<file path="config.mk">
export PLATFORM = asap7
export DESIGN_NAME = fetch_stage
export DESIGN_NICKNAME = d
export VERILOG_FILES = /design/src/rtl/fetch_stage.sv
export SDC_FILE = /design/constraint.sdc
export NUM_CORES = 1
export LEC_CHECK = 0
export BUFFER_PORTS_ARGS = -buffer_cell BUFx4_ASAP7_75t_R
export CAP_MARGIN = 15
export CELL_PAD_IN_SITES_DETAIL_PLACEMENT = 1
export CELL_PAD_IN_SITES_GLOBAL_PLACEMENT = 1
export CORE_ASPECT_RATIO = 0.5
export CORE_MARGIN = 1.5
export CORE_UTILIZATION = 38
export CORNER = BC
export CTS_BUF_LIST = BUFx2_ASAP7_75t_R
export CTS_CLUSTER_DIAMETER = 25
export CTS_CLUSTER_SIZE = 10
export DETAILED_ROUTE_END_ITERATION = 7
export GPL_TIMING_DRIVEN = 1
export PLACE_DENSITY = 0.79
export SLEW_MARGIN = 5
export SYNTH_ARGS = -nofsm -noshare
export SYNTH_HDL_FRONTEND = slang
export SYNTH_SLANG_ARGS = --single-unit
export TNS_END_PERCENT = 1
</file>
<file path="constraint.sdc">
# times in ps, capacitances in fF
create_clock -name CLK -period 220 [get_ports CLK]
set_input_delay 11 -clock CLK [delete_from_list [all_inputs] [get_ports CLK]]
set_output_delay 11 -clock CLK [all_outputs]
set_load 5 [all_outputs]
</file>
<file path="src/rtl/fetch_stage.sv">
// fetch_stage: instruction-fetch stage with PC ownership and the IF/ID
// pipeline register. Drives an instruction-memory read request, advances on
// ihit, and honors redirect > halt > flush > stall in that order.
// Optional macro FETCH_SKID_EN: keep fetching during stall by parking one
// fetched word in a skid entry (HOLD state) until the stall releases.
module fetch_stage #(
    parameter logic [31:0] PC_INIT = 32'h0000_0000
) (
    input  logic        CLK,
    input  logic        nRST,
    input  logic        ihit,
    input  logic [31:0] iload,
    output logic        imemREN,
    output logic [31:0] imemaddr,
    input  logic        stall,
    input  logic        flush,
    input  logic        redirect,
    input  logic [31:0] redirect_pc,
    input  logic        halt,
    output logic [31:0] ifid_instr,
    output logic [31:0] ifid_npc,
    output logic        ifid_valid,
    output logic        halted
);

`ifdef FETCH_SKID_EN
    typedef enum logic [1:0] {
        ST_FETCH  = 2'd0,
        ST_HOLD   = 2'd1,
        ST_HALTED = 2'd2
    } state_t;
`else
    typedef enum logic [1:0] {
        ST_FETCH  = 2'd0,
        ST_HALTED = 2'd2
    } state_t;
`endif

    state_t      r_state;
    state_t      w_state_next;
    logic [31:0] r_pc;
    logic [31:0] w_pc_next;
    logic [31:0] r_instr;
    logic [31:0] w_instr_next;
    logic [31:0] r_npc;
    logic [31:0] w_npc_next;
    logic        r_valid;
    logic        w_valid_next;
    logic [31:0] w_pc_plus4;
`ifdef FETCH_SKID_EN
    logic [31:0] r_skid_instr;
    logic [31:0] w_skid_instr_next;
    logic [31:0] r_skid_npc;
    logic [31:0] w_skid_npc_next;
`endif

    // Low address bits of a redirect target are discarded (word alignment).
    logic w_unused;
    assign w_unused = &{1'b0, redirect_pc[1:0]};

    // Natural wrap at 32 bits is intended.
    assign w_pc_plus4 = r_pc + 32'd4;

    assign imemaddr   = r_pc;
    assign ifid_instr = r_instr;
    assign ifid_npc   = r_npc;
    assign ifid_valid = r_valid;
    assign halted     = (r_state == ST_HALTED);

`ifdef FETCH_SKID_EN
    assign imemREN = nRST && (r_state == ST_FETCH);
`else
    assign imemREN = nRST && (r_state == ST_FETCH) && !stall;
`endif

    // State and pipeline register; async reset drops any in-flight fetch.
    always_ff @(posedge CLK or negedge nRST) begin
        if (!nRST) begin
            r_state      <= ST_FETCH;
            r_pc         <= PC_INIT;
            r_instr      <= 32'd0;
            r_npc        <= 32'd0;
            r_valid      <= 1'b0;
`ifdef FETCH_SKID_EN
            r_skid_instr <= 32'd0;
            r_skid_npc   <= 32'd0;
`endif
        end else begin
            r_state      <= w_state_next;
            r_pc         <= w_pc_next;
            r_instr      <= w_instr_next;
            r_npc        <= w_npc_next;
            r_valid      <= w_valid_next;
`ifdef FETCH_SKID_EN
            r_skid_instr <= w_skid_instr_next;
            r_skid_npc   <= w_skid_npc_next;
`endif
        end
    end

    // Next-state / next-register logic in priority order redirect, halt, flush, stall, advance.
    always_comb begin
        w_state_next      = r_state;
        w_pc_next         = r_pc;
        w_instr_next      = r_instr;
        w_npc_next        = r_npc;
        w_valid_next      = r_valid;
`ifdef FETCH_SKID_EN
        w_skid_instr_next = r_skid_instr;
        w_skid_npc_next   = r_skid_npc;
`endif
        if (r_state != ST_HALTED) begin
            if (redirect) begin
                // Wrong-path work (fetch, skid, halt) is all discarded.
                w_pc_next    = {redirect_pc[31:2], 2'b00};
                w_instr_next = 32'd0;
                w_valid_next = 1'b0;
                w_state_next = ST_FETCH;
`ifdef FETCH_SKID_EN
                w_skid_instr_next = 32'd0;
                w_skid_npc_next   = 32'd0;
`endif
            end else if (halt) begin
                w_state_next = ST_HALTED;
                w_instr_next = 32'd0;
                w_valid_next = 1'b0;
            end else begin
                if (r_state == ST_FETCH) begin
                    if (!stall) begin
                        if (ihit) begin
                            w_instr_next = iload;
                            w_npc_next   = w_pc_plus4;
                            w_valid_next = 1'b1;
                            w_pc_next    = w_pc_plus4;
                        end else begin
                            w_instr_next = 32'd0;
                            w_valid_next = 1'b0;
                        end
                    end
`ifdef FETCH_SKID_EN
                    else if (ihit) begin
                        // Decode is stalled: park the word and keep the PC moving.
                        w_skid_instr_next = iload;
                        w_skid_npc_next   = w_pc_plus4;
                        w_pc_next         = w_pc_plus4;
                        w_state_next      = ST_HOLD;
                    end
`endif
                end
`ifdef FETCH_SKID_EN
                else if (!stall && !flush) begin
                    // Stall released: hand the parked word to decode.
                    w_instr_next = r_skid_instr;
                    w_npc_next   = r_skid_npc;
                    w_valid_next = 1'b1;
                    w_state_next = ST_FETCH;
                end
`endif
                // Flush squashes IF/ID even under stall; PC/skid progress is kept.
                if (flush) begin
                    w_instr_next = 32'd0;
                    w_valid_next = 1'b0;
                end
            end
        end
    end

endmodule

</file>
==> metrics.md, run 1 <==
| Metric | Value |
|---|---|
| Routed wl M4 | 202 um |
| Setup CP Type | reg2reg |
| Vias in the first global route | 6929 |
| ANT cells | 0 |
| Drt initial violations | 115 |
| Synth area leaders | DFFASRHQNx1 48%, AO22x1 7.4%, INVx1 5.9%, AO21x1 4.8%, BUFx2 3.5% |
| Commonest non-fill, non-tap cell in the layout | BUFx4 |
| CTS tree | built |
| NumNets Final | 1028 |
| Initial Utilization | ~39% |
| Area grow syn2layout | 49.5% |
| Overall Global Routing Usage | under 10% |
| Top-area cell type share of the netlist area | 48.1% |
| Sink Count | 94 |
| Power density cells | 13200 nW/um2 |
| RSZ-0062 raised after global routing | true |
| P_leak | 0.0624 uW |
| I/O pin total | 170 |
| Vias | between 6k and 7k |
| Dpl hpwl | between 1500 and 2000 um |
| GRT overflow | 0 |
| Warnings from Yosys | 1 |
| Post-route ant nets | 0 |
| Gate Count Post-Synth | 527 |
| Final Hold Viols | 0 |
| First-pass GRT wire length | 3640 um |
| Die W | 22.7 um |
| Avg Cell Area, Syn | 0.140 um2 |
| Final setup vio count | 2 |
| Max-slew headroom | about two thirds |
| FP Rows | 36 |
| Clock skew | ~6.4 ps |
| Number of synthesized register bits | 94 |
| Worst-path fanout max | 5 |
| Maxcap violations | 0 |
| Detailed-route DRC error count | 0 |
| Setup ws final | -2.66 ps |
| CP arrival | 270 ps |
| Outcome | finished, violations left |
| Setup crit end kind | flop |
| WP data required | 268 ps |
| Startpoint Class | flop |
| Cts bufs inserted | 9 |
| Longest Clk Path Bufs | 2 |
| Seq/Total Area, Yosys | 48.1% |
| Share of layout cells above drive strength 1 | 47.3% |
| Mapped cell area | 74.0 um2 |
| Setup total negative slack | -2.83 ps |
| Pin count of the biggest net entering global routing | 43 |
| Clock Latency Late Sink | 53 ps |
| Die Span Y | 12.9 um |
| M2 Wirelength | 837 um |
| Placed cell areas | 98.2 um2 |
| Worst hold path class | in2reg |
| Core box area | 192 um2 |
| Port bufs | 163 |
| Die area | 293 um2 |
| Unique masters post-synth | 35 |
| Most frequent cells in the layout | 163 x BUFx4, 157 x BUFx2, 100 x INVx1 |
| Maximum VDD drop | 4910 uV |
| Finished Cell Area | between 100 and 150 um2 |
| First-pass detailed-route iteration total | 4 |
| GP Congestion | 0.550 |
| Via density | 6.72 |
| WL/cell | approximately 2.3 um |
| CTS root buffer | BUFx2 |
| Fin crit period | between 200 and 250 ps |
| Final core occ | roughly 58% |
| Worst-path clk slew | 34 ps |
| Final Cycle Share | 101% |
| Failing checks | negative setup slack |
| Pins over their slew limit | 0 |
| Worst Tran Pin Value | 111 ps |
| Leading area contributor after synthesis | DFFASRHQNx1 |
| Fmax | 4.49 GHz |
| DR WL M3 | 1240 um |
| Post-Route WL | about 2400 um |
| H-tree Lvls | 3 |
## where the power goes
part / internal (uW) / switching (uW) / leakage, uW
sequential: 500 / 31.9 / 0.00990
combinational: 314 / 316 / 0.0518
clock: 73.0 / 229 / 0.000734
total: 887 / 577 / 0.0624
## critical path: stages (launching register included)
cell	delay, ps
DFFASRHQNx1	49
BUFx3	17
OR5x1	36
OR3x1	25
OR4x2	40
OR3x1	26
OA211x2	27
## cell type report
type | instances | area [um2]
fill | 1414 | 80.9
sequential | 94 | 35.6
timing repair buffer | 364 | 32.3
multi-input combinational | 290 | 30.8
inverter | 100 | 4.37
tie | 98 | 4.29
tap | 72 | 2.10
clock buffer | 9 | 0.656
clock inverter | 7 | 0.510
## cells by family after synthesis
| group | after synthesis | share of synthesized area [%] |
|---|---|---|
| simple gates | 146 | 19.1 |
| buf+inv | 141 | 10.2 |
| compound gates | 137 | 21.0 |
| flops | 94 | 48.1 |
| xor+xnor | 7 | 1.52 |
| other cells | 2 | 0.118 |
## metal layers
metal / track usage, % / share of wire, % / up-vias
M7: 0 / 0 / -
M6: 0 / 0 / 0
M5: 2.68 / 4.7 / 0
M4: 2.78 / 8.4 / 122
M3: 21.9 / 52 / 427
M2: 20.2 / 35 / 3867
M1: - / - / 2534
## worst paths after layout
| check | start | endpoint | slack (ps) | cells after the start |
|---|---|---|---|---|
| min in group asynchronous | nRST | ifid_instr[12]$_DFFE_PN0P_ | 12 | 5 |
| setup reg to reg | imemaddr[2]$_DFFE_PN0P_ | ifid_npc[14]$_DFFE_PN0P_ | -3 | 6 |
| setup / recovery | imemaddr[2]$_DFFE_PN0P_ | ifid_npc[14]$_DFFE_PN0P_ | -3 | 6 |
| hold reg to reg | ifid_npc[28]$_DFFE_PN0P_ | ifid_npc[28]$_DFFE_PN0P_ | 39 | 1 |
| hold / removal | redirect | imemaddr[8]$_DFFE_PN0P_ | 4 | 4 |
| max in group asynchronous | nRST | imemaddr[2]$_DFFE_PN0P_ | 163 | 5 |
## cells in the mapped netlist (all sizes together)
master and count:
AOI211 2, DFFASRHQN 94, AND4 6, OAI22 2, BUF 41, OA22 1, TIEHI 1, AOI22 2
NOR2 10, AND3 18, INV 100, NAND3 9, OR2 8, AND5 3, OR5 3, NAND2 18
AO22 42, OR4 16, AO21 41, AO221 2, OAI21 11, TIELO 1, XNOR2 7, AND2 20
AOI21 4, NOR3 1, AO32 1, OA211 15, OR3 34, OA21 14
## state kept, by name, summed over array words and instances, names as in the netlist
register    flops
ifid_instr     32
ifid_valid      1
ifid_npc       30
r_state         1
imemaddr       30
## metrics by stage
stage	hold WS (ps)	power [uW]	instances	worst slack [ps]
floorplan	-5.90	868	623	-12.7
global placement	23.4	1100	865	2.45
detailed placement	23.6	1110	865	-0.460
CTS	0.000916	1460	1023	-1.87
global route	0.426	1510	1034	-5.05
finish	3.66	1460	1034	-2.66
## what timing repair did
item / CTS / global route
resized for setup: 5 / 1
setup buffers: 0 / 5
hold buffers: 142 / 6
pin swaps: 2 / 12
endpoints found under the hold margin: 82 / 12
endpoints found under the setup margin: 14 / 13
gates cloned: 0 / 0
No activity file was read; power rests on OpenSTA's default activity.
==> inputs of run 2 (changes only) <==
--- a/config.mk
+++ b/config.mk
@@ -20,5 +20,5 @@
 export GPL_TIMING_DRIVEN = 1
 export PLACE_DENSITY = 0.79
-export SLEW_MARGIN = 5
+export SKIP_LAST_GASP = 1
 export SYNTH_ARGS = -nofsm -noshare
 export SYNTH_HDL_FRONTEND = slang
==> constraint.sdc (replaced) <==
# times in ps, capacitances in fF
create_clock -name CLK -period 220 [get_ports CLK]
set_input_delay 11 -clock CLK [delete_from_list [all_inputs] [get_ports CLK]]
set_output_delay 11 -clock CLK [all_outputs]
set_load 10 [all_outputs]
==> metrics.md, run 2 (same netlist as run 1, synthesis figures left out) <==
| Metric | Value |
|---|---|
| Cts bufs inserted | 9 |
| CTS tree | built |
| Via density | approximately 6.6 |
| Worst-path clk slew | 33 ps |
| GRT overflow | 0 |
| GP Congestion | 0.552 |
| Worst hold path class | in2reg |
| Area grow syn2layout | 49.7% |
| RR Startpoint | imemaddr[5]$_DFFE_PN0P_ |
| Fin crit period | 222 ps |
| P_leak | just over 0.06 uW |
| I/O pin total | 170 |
| Post-Route WL | 2410 um |
| Pins over their slew limit | 0 |
| Final Cycle Share | 101% |
| Dpl hpwl | 1560 um |
| Pre-CTS setup slack | -0.814 ps |
| Worst-path fanout max | 5 |
| Post-route ant nets | 0 |
| Fmax | 4.50 GHz |
| First-pass GRT wire length | between 3000 and 4000 um |
| WP data required | 270 ps |
| Max-slew headroom | 61.2% |
| Most used cell, CP | OR3x1 |
| Final Hold Viols | 0 |
| Die area | 293 um2 |
| Final hold slack | about 5 ps |
| Core box area | 192 um2 |
| Pin count of the biggest net entering global routing | 43 |
| H-tree Lvls | 3 |
| Outcome | finished, violations left |
| Worst path cell trace | BUFx3, OR5x1, OR3x1, OR4x2, OR3x1, OA211x2 |
| Vias | approximately 6.9k |
| CP Depth | 6 |
| NumNets Final | 1031 |
| Startpoint Class | flop |
| Setup crit end kind | flop |
| Maximum VDD drop | 4230 uV |
| Initial Utilization | 38.6% |
| Slowest CP cell | DFFASRHQNx1 |
| RSZ-0062 raised after global routing | true |
| Max FFs per register | 32 |
| Failing checks | negative setup slack |
| WL/cell | 2.33 um |
| Slowest cell delay on critical path | 48 ps |
| Vias in the first global route | 6846 |
| Setup ws final | -2.11 ps |
| Sink Count | 94 |
| Maxcap violations | 0 |
| CTS root buffer | BUFx2 |
| Final setup vio count | 3 |
| Top delay family on crit path | simple AND/OR/NAND/NOR gates |
| Power density cells | 14200 nW/um2 |
| ANT cells | 0 |
| Most frequent cells in the layout | 163 x BUFx2, 163 x BUFx4, 100 x INVx1 |
| Drt initial violations | 151 |
| Overall Global Routing Usage | 9.93% |
| Longest Clk Path Bufs | 2 |
| Crit path launch | imemaddr[5]$_DFFE_PN0P_ |
| Die W | ~23 um |
| Clock skew | 5.18 ps |
| R2R Setup Slk | -2 ps |
| Setup CP Type | reg2reg |
| Die Span Y | 12.9 um |
| Share of layout cells above drive strength 1 | approximately 47% |
| FF-to-FF End | ifid_npc[14]$_DFFE_PN0P_ |
| Critical Path End | ifid_npc[14]$_DFFE_PN0P_ |
| First-pass detailed-route iteration total | 4 |
| CP arrival | about 270 ps |
| Detailed-route DRC error count | 0 |
| Clock Latency Late Sink | 52 ps |
| Cell depth of the worst flop-to-flop path | 6 |
| FP Rows | 36 |
| Crit path buffers/inverters | 1 |
| Port bufs | 163 |
| Worst Tran Pin Value | ~120 ps |
run 2: cell types whose count changed in the layout (fill, tap and decap cells not counted), sizes merged:
| cell | previous run | this run |
|---|---|---|
| BUF | 373 | 376 |
run 2: metrics by stage:
step / power [uW] / std cells / TNS, ps / area [um2] / util, %
final: 1580 / 1037 / -3.91 / 111 / 57.9
after CTS: 1580 / 1033 / -33.4 / 111 / 57.7
after global placement: 1220 / 866 / 0 / 98.3 / 51.3
after global routing: 1630 / 1037 / -31.2 / 111 / 57.9
after floorplan: 981 / 623 / -124 / 78.2 / -
after detailed placement: 1220 / 866 / -2.57 / 98.3 / 51.3
run 2: layout make-up:
cell class	instances	area (um2)
Clock buffer	9	0.656
Clock inverter	7	0.510
Fill cell	1462	80.7
Inverter	100	4.37
Multi-Input combinational cell	290	30.8
Sequential cell	94	35.6
Tap cell	72	2.10
Tie cell	98	4.29
Timing Repair Buffer	367	32.5
run 2: what timing repair did:
action	CTS	global route
setup endpoints to repair	13	20
hold buffers	151	3
hold endpoints to repair	91	3
setup buffers	0	1
pin swaps	0	3
resized for setup	1	4
run 2: worst min-delay path by stage:
stage,cells past startpoint,slack [ps],startpoint,to
final,4,5,redirect_pc[20],imemaddr[20]$_DFFE_PN0P_
after global routing,4,0.4,redirect_pc[20],imemaddr[20]$_DFFE_PN0P_
after CTS,4,0.1,redirect_pc[11],imemaddr[11]$_DFFE_PN0P_
after detailed placement,1,25,nRST,ifid_instr[19]$_DFFE_PN0P_
after global placement,1,25,nRST,ifid_instr[19]$_DFFE_PN0P_
after floorplan,0,-6,nRST,ifid_instr[0]$_DFFE_PN0P_
run 2: tightest hold or removal path, stage by stage:
cell,delay (ps)
BUFx2,10
BUFx4,17
OR3x1,20
AND4x1,13
run 2: per-layer routing:
metal  track usage (%)  wire, um  up-vias
M1                   -         -     2540
M3                22.2      1270      395
M6                   0         0        0
M2                19.8       835     3816
M4                3.09       196      130
M5                3.04       114        2
M7                   0         0        -
run 2: where the power goes:
part	switching [uW]	internal, uW	total, uW	leakage [uW]
Combinational	429	314	743	0.0516
Sequential	31.8	500	532	0.00990
Clock	231	73.0	304	0.000734
Total	692	888	1580	0.0622
==> inputs of run 3 (changes only) <==
==> constraint.sdc (replaced) <==
# times in ps, capacitances in fF
create_clock -name CLK -period 220 [get_ports CLK]
set_input_delay 11 -clock CLK [delete_from_list [all_inputs] [get_ports CLK]]
set_output_delay 11 -clock CLK [all_outputs]
set_load 2 [all_outputs]
==> metrics.md, run 3 (same netlist as run 1, synthesis figures left out) <==
| Metric | Value |
|---|---|
| CTS tree | built |
| GP Congestion | roughly 0.56 |
| Die area | 293 um2 |
| Fmax | 4.54 GHz |
| Final Total Pwr | around 1400 uW |
| H-tree Lvls | 3 |
| P_leak | around 0.062 uW |
| Final Cycle Share | 100% |
| Detailed-route DRC error count | 0 |
| Initial Utilization | between 30% and 40% |
| WL/cell | about 2.3 um |
| Vias in the first global route | about 6.6k |
| Worst path cell trace | OR4x1, OR3x2, OR4x2, BUFx3, OAI21x1, OA211x2 |
| Max-slew headroom | roughly two thirds |
| Multi-input logic area | between 30 and 40 um2 |
| Worst-path clk slew | 35 ps |
| Maximum VDD drop | about 3800 uV |
| Hold EP | imemaddr[28]$_DFFE_PN0P_ |
| First-pass detailed-route iteration total | 4 |
| Setup crit end kind | flop |
| First-pass GRT wire length | 3580 um |
| Drt initial violations | 191 |
| Cell depth of the worst flop-to-flop path | 6 |
| Outcome | finished, violations left |
| Setup CP Type | reg2reg |
| Share of layout cells above drive strength 1 | 47.1% |
| Clock skew | 5.89 ps |
| Final Hold Viols | 0 |
| Setup total negative slack | -0.223 ps |
| DP Cell Count | 864 |
| Pins over their slew limit | 0 |
| Finished Cell Area | 110 um2 |
| Maxcap violations | 0 |
| Port bufs | 163 |
| CTS root buffer | BUFx2 |
| Vias | 6957 |
| I/O pin total | 170 |
| Power density cells | between 10000 and 15000 nW/um2 |
| Worst Tran Pin Value | roughly 100 ps |
| Worst hold path class | in2reg |
| Slowest cell delay on critical path | roughly 50 ps |
| Pin count of the biggest net entering global routing | 65 |
| Die W | 22.7 um |
| FF-to-FF End | ifid_npc[21]$_DFFE_PN0P_ |
| RSZ-0062 raised after global routing | true |
| Min-Delay Path Depth | 6 |
| Core box area | 192 um2 |
| Fin crit period | 220 ps |
| Die Span Y | 12.9 um |
| Fillers | ~1.5k |
| Commonest non-fill, non-tap cell in the layout | BUFx4 |
| ANT cells | 0 |
| Slowest CP cell | DFFASRHQNx1 |
| Clock Latency Late Sink | 53 ps |
| Non-Filler Instances | around 1.0k |
| Startpoint Class | flop |
| Longest Clk Path Bufs | 2 |
| Worst-path fanout max | 6 |
| Failing checks | negative setup slack |
| Final core occ | a little under 60% |
| Setup ws final | -0.223 ps |
| Cts bufs inserted | 9 |
| Post-Route WL | 2340 um |
| NumNets Final | 1025 |
| Sink Count | 94 |
| WP data required | 258 ps |
| Max FFs per register | 32 |
| Overall Global Routing Usage | 9.65% |
| Storage element area | 35.6 um2 |
| Post-route ant nets | 0 |
| Via density | 6.75 |
| Final setup vio count | 1 |
| Most frequent cells in the layout | 163 x BUFx4, 159 x BUFx2, 100 x INVx1 |
| GRT overflow | 0 |
| Area grow syn2layout | 49.1% |
| Dpl hpwl | 1530 um |
| Hold Crit Start | redirect_pc[28] |
| R2R Setup Slk | -0.2 ps |
| Placed cell areas | roughly 98 um2 |
| FP Rows | 36 |
| RR Startpoint | imemaddr[3]$_DFFE_PN0P_ |
| CP arrival | 258 ps |
-- run 3: changes by cell type in the layout (fill, tap and decap cells not counted) --
cell / previous run / this run
BUFx2: 163 / 159
INVx2: 3 / 1
INVx5: 1 / 0
-- run 3: routing by layer --
layer	vias to the layer above	GRT usage [%]	routed length [um]
M7	-	0	0
M5	0	2.75	107
M1	2527	-	-
M4	124	2.82	199
M6	0	0	0
M3	448	20.6	1190
M2	3858	20.7	844
-- run 3: cell type report --
cell class / count / area share, %
sequential: 94 / 32.3
timing repair buffer: 361 / 29.0
multi-input combinational: 290 / 27.9
inverter: 100 / 3.96
tie: 98 / 3.88
tap: 72 / 1.90
clock buffer: 11 / 0.727
clock inverter: 4 / 0.264
-- run 3: worst max-delay path: cells and delay by family, from the launching register on --
| kind | cells | cell delay [ps] |
|---|---|---|
| and+or+nand+nor | 3 | 109 |
| buffers and inverters | 1 | 19 |
| DFF | 1 | 50 |
| AOI/OAI and AO/OA | 2 | 28 |
-- run 3: metrics by stage --
step,worst slack (ps),hold WS (ps)
global route,-4.14,0.0140
detailed placement,0.526,24.1
floorplan,-12.7,-5.90
global placement,2.63,23.9
finish,-0.223,4.90
CTS,-2.49,0.00857
-- run 3: worst max path at each step --
stage               cells after the start  slack (ps)                     from                       end
finish                                  6        -0.2  imemaddr[3]$_DFFE_PN0P_  ifid_npc[21]$_DFFE_PN0P_
global route                            6          -4  imemaddr[3]$_DFFE_PN0P_  ifid_npc[21]$_DFFE_PN0P_
CTS                                     6          -2  imemaddr[5]$_DFFE_PN0P_  imemaddr[14]$_DFFE_PN0P_
detailed placement                      6         0.5  imemaddr[5]$_DFFE_PN0P_  ifid_npc[14]$_DFFE_PN0P_
global placement                        6           3  imemaddr[3]$_DFFE_PN0P_  ifid_npc[21]$_DFFE_PN0P_
floorplan                               7         -13  imemaddr[2]$_DFFE_PN0P_  ifid_npc[21]$_DFFE_PN0P_
-- run 3: power by group --
part	leakage [uW]	switching, uW	internal (uW)
Sequential	0.00990	31.4	500
Combinational	0.0516	246	306
Clock	0.000674	218	76.5
-- run 3: what timing repair did --
item                                    in CTS  in global routing
pin swaps                                    0                  4
hold endpoints to repair                    86                  8
resized for setup                            2                  3
hold buffers                               141                  7
setup buffers                                0                  3
endpoints found under the setup margin       9                 14
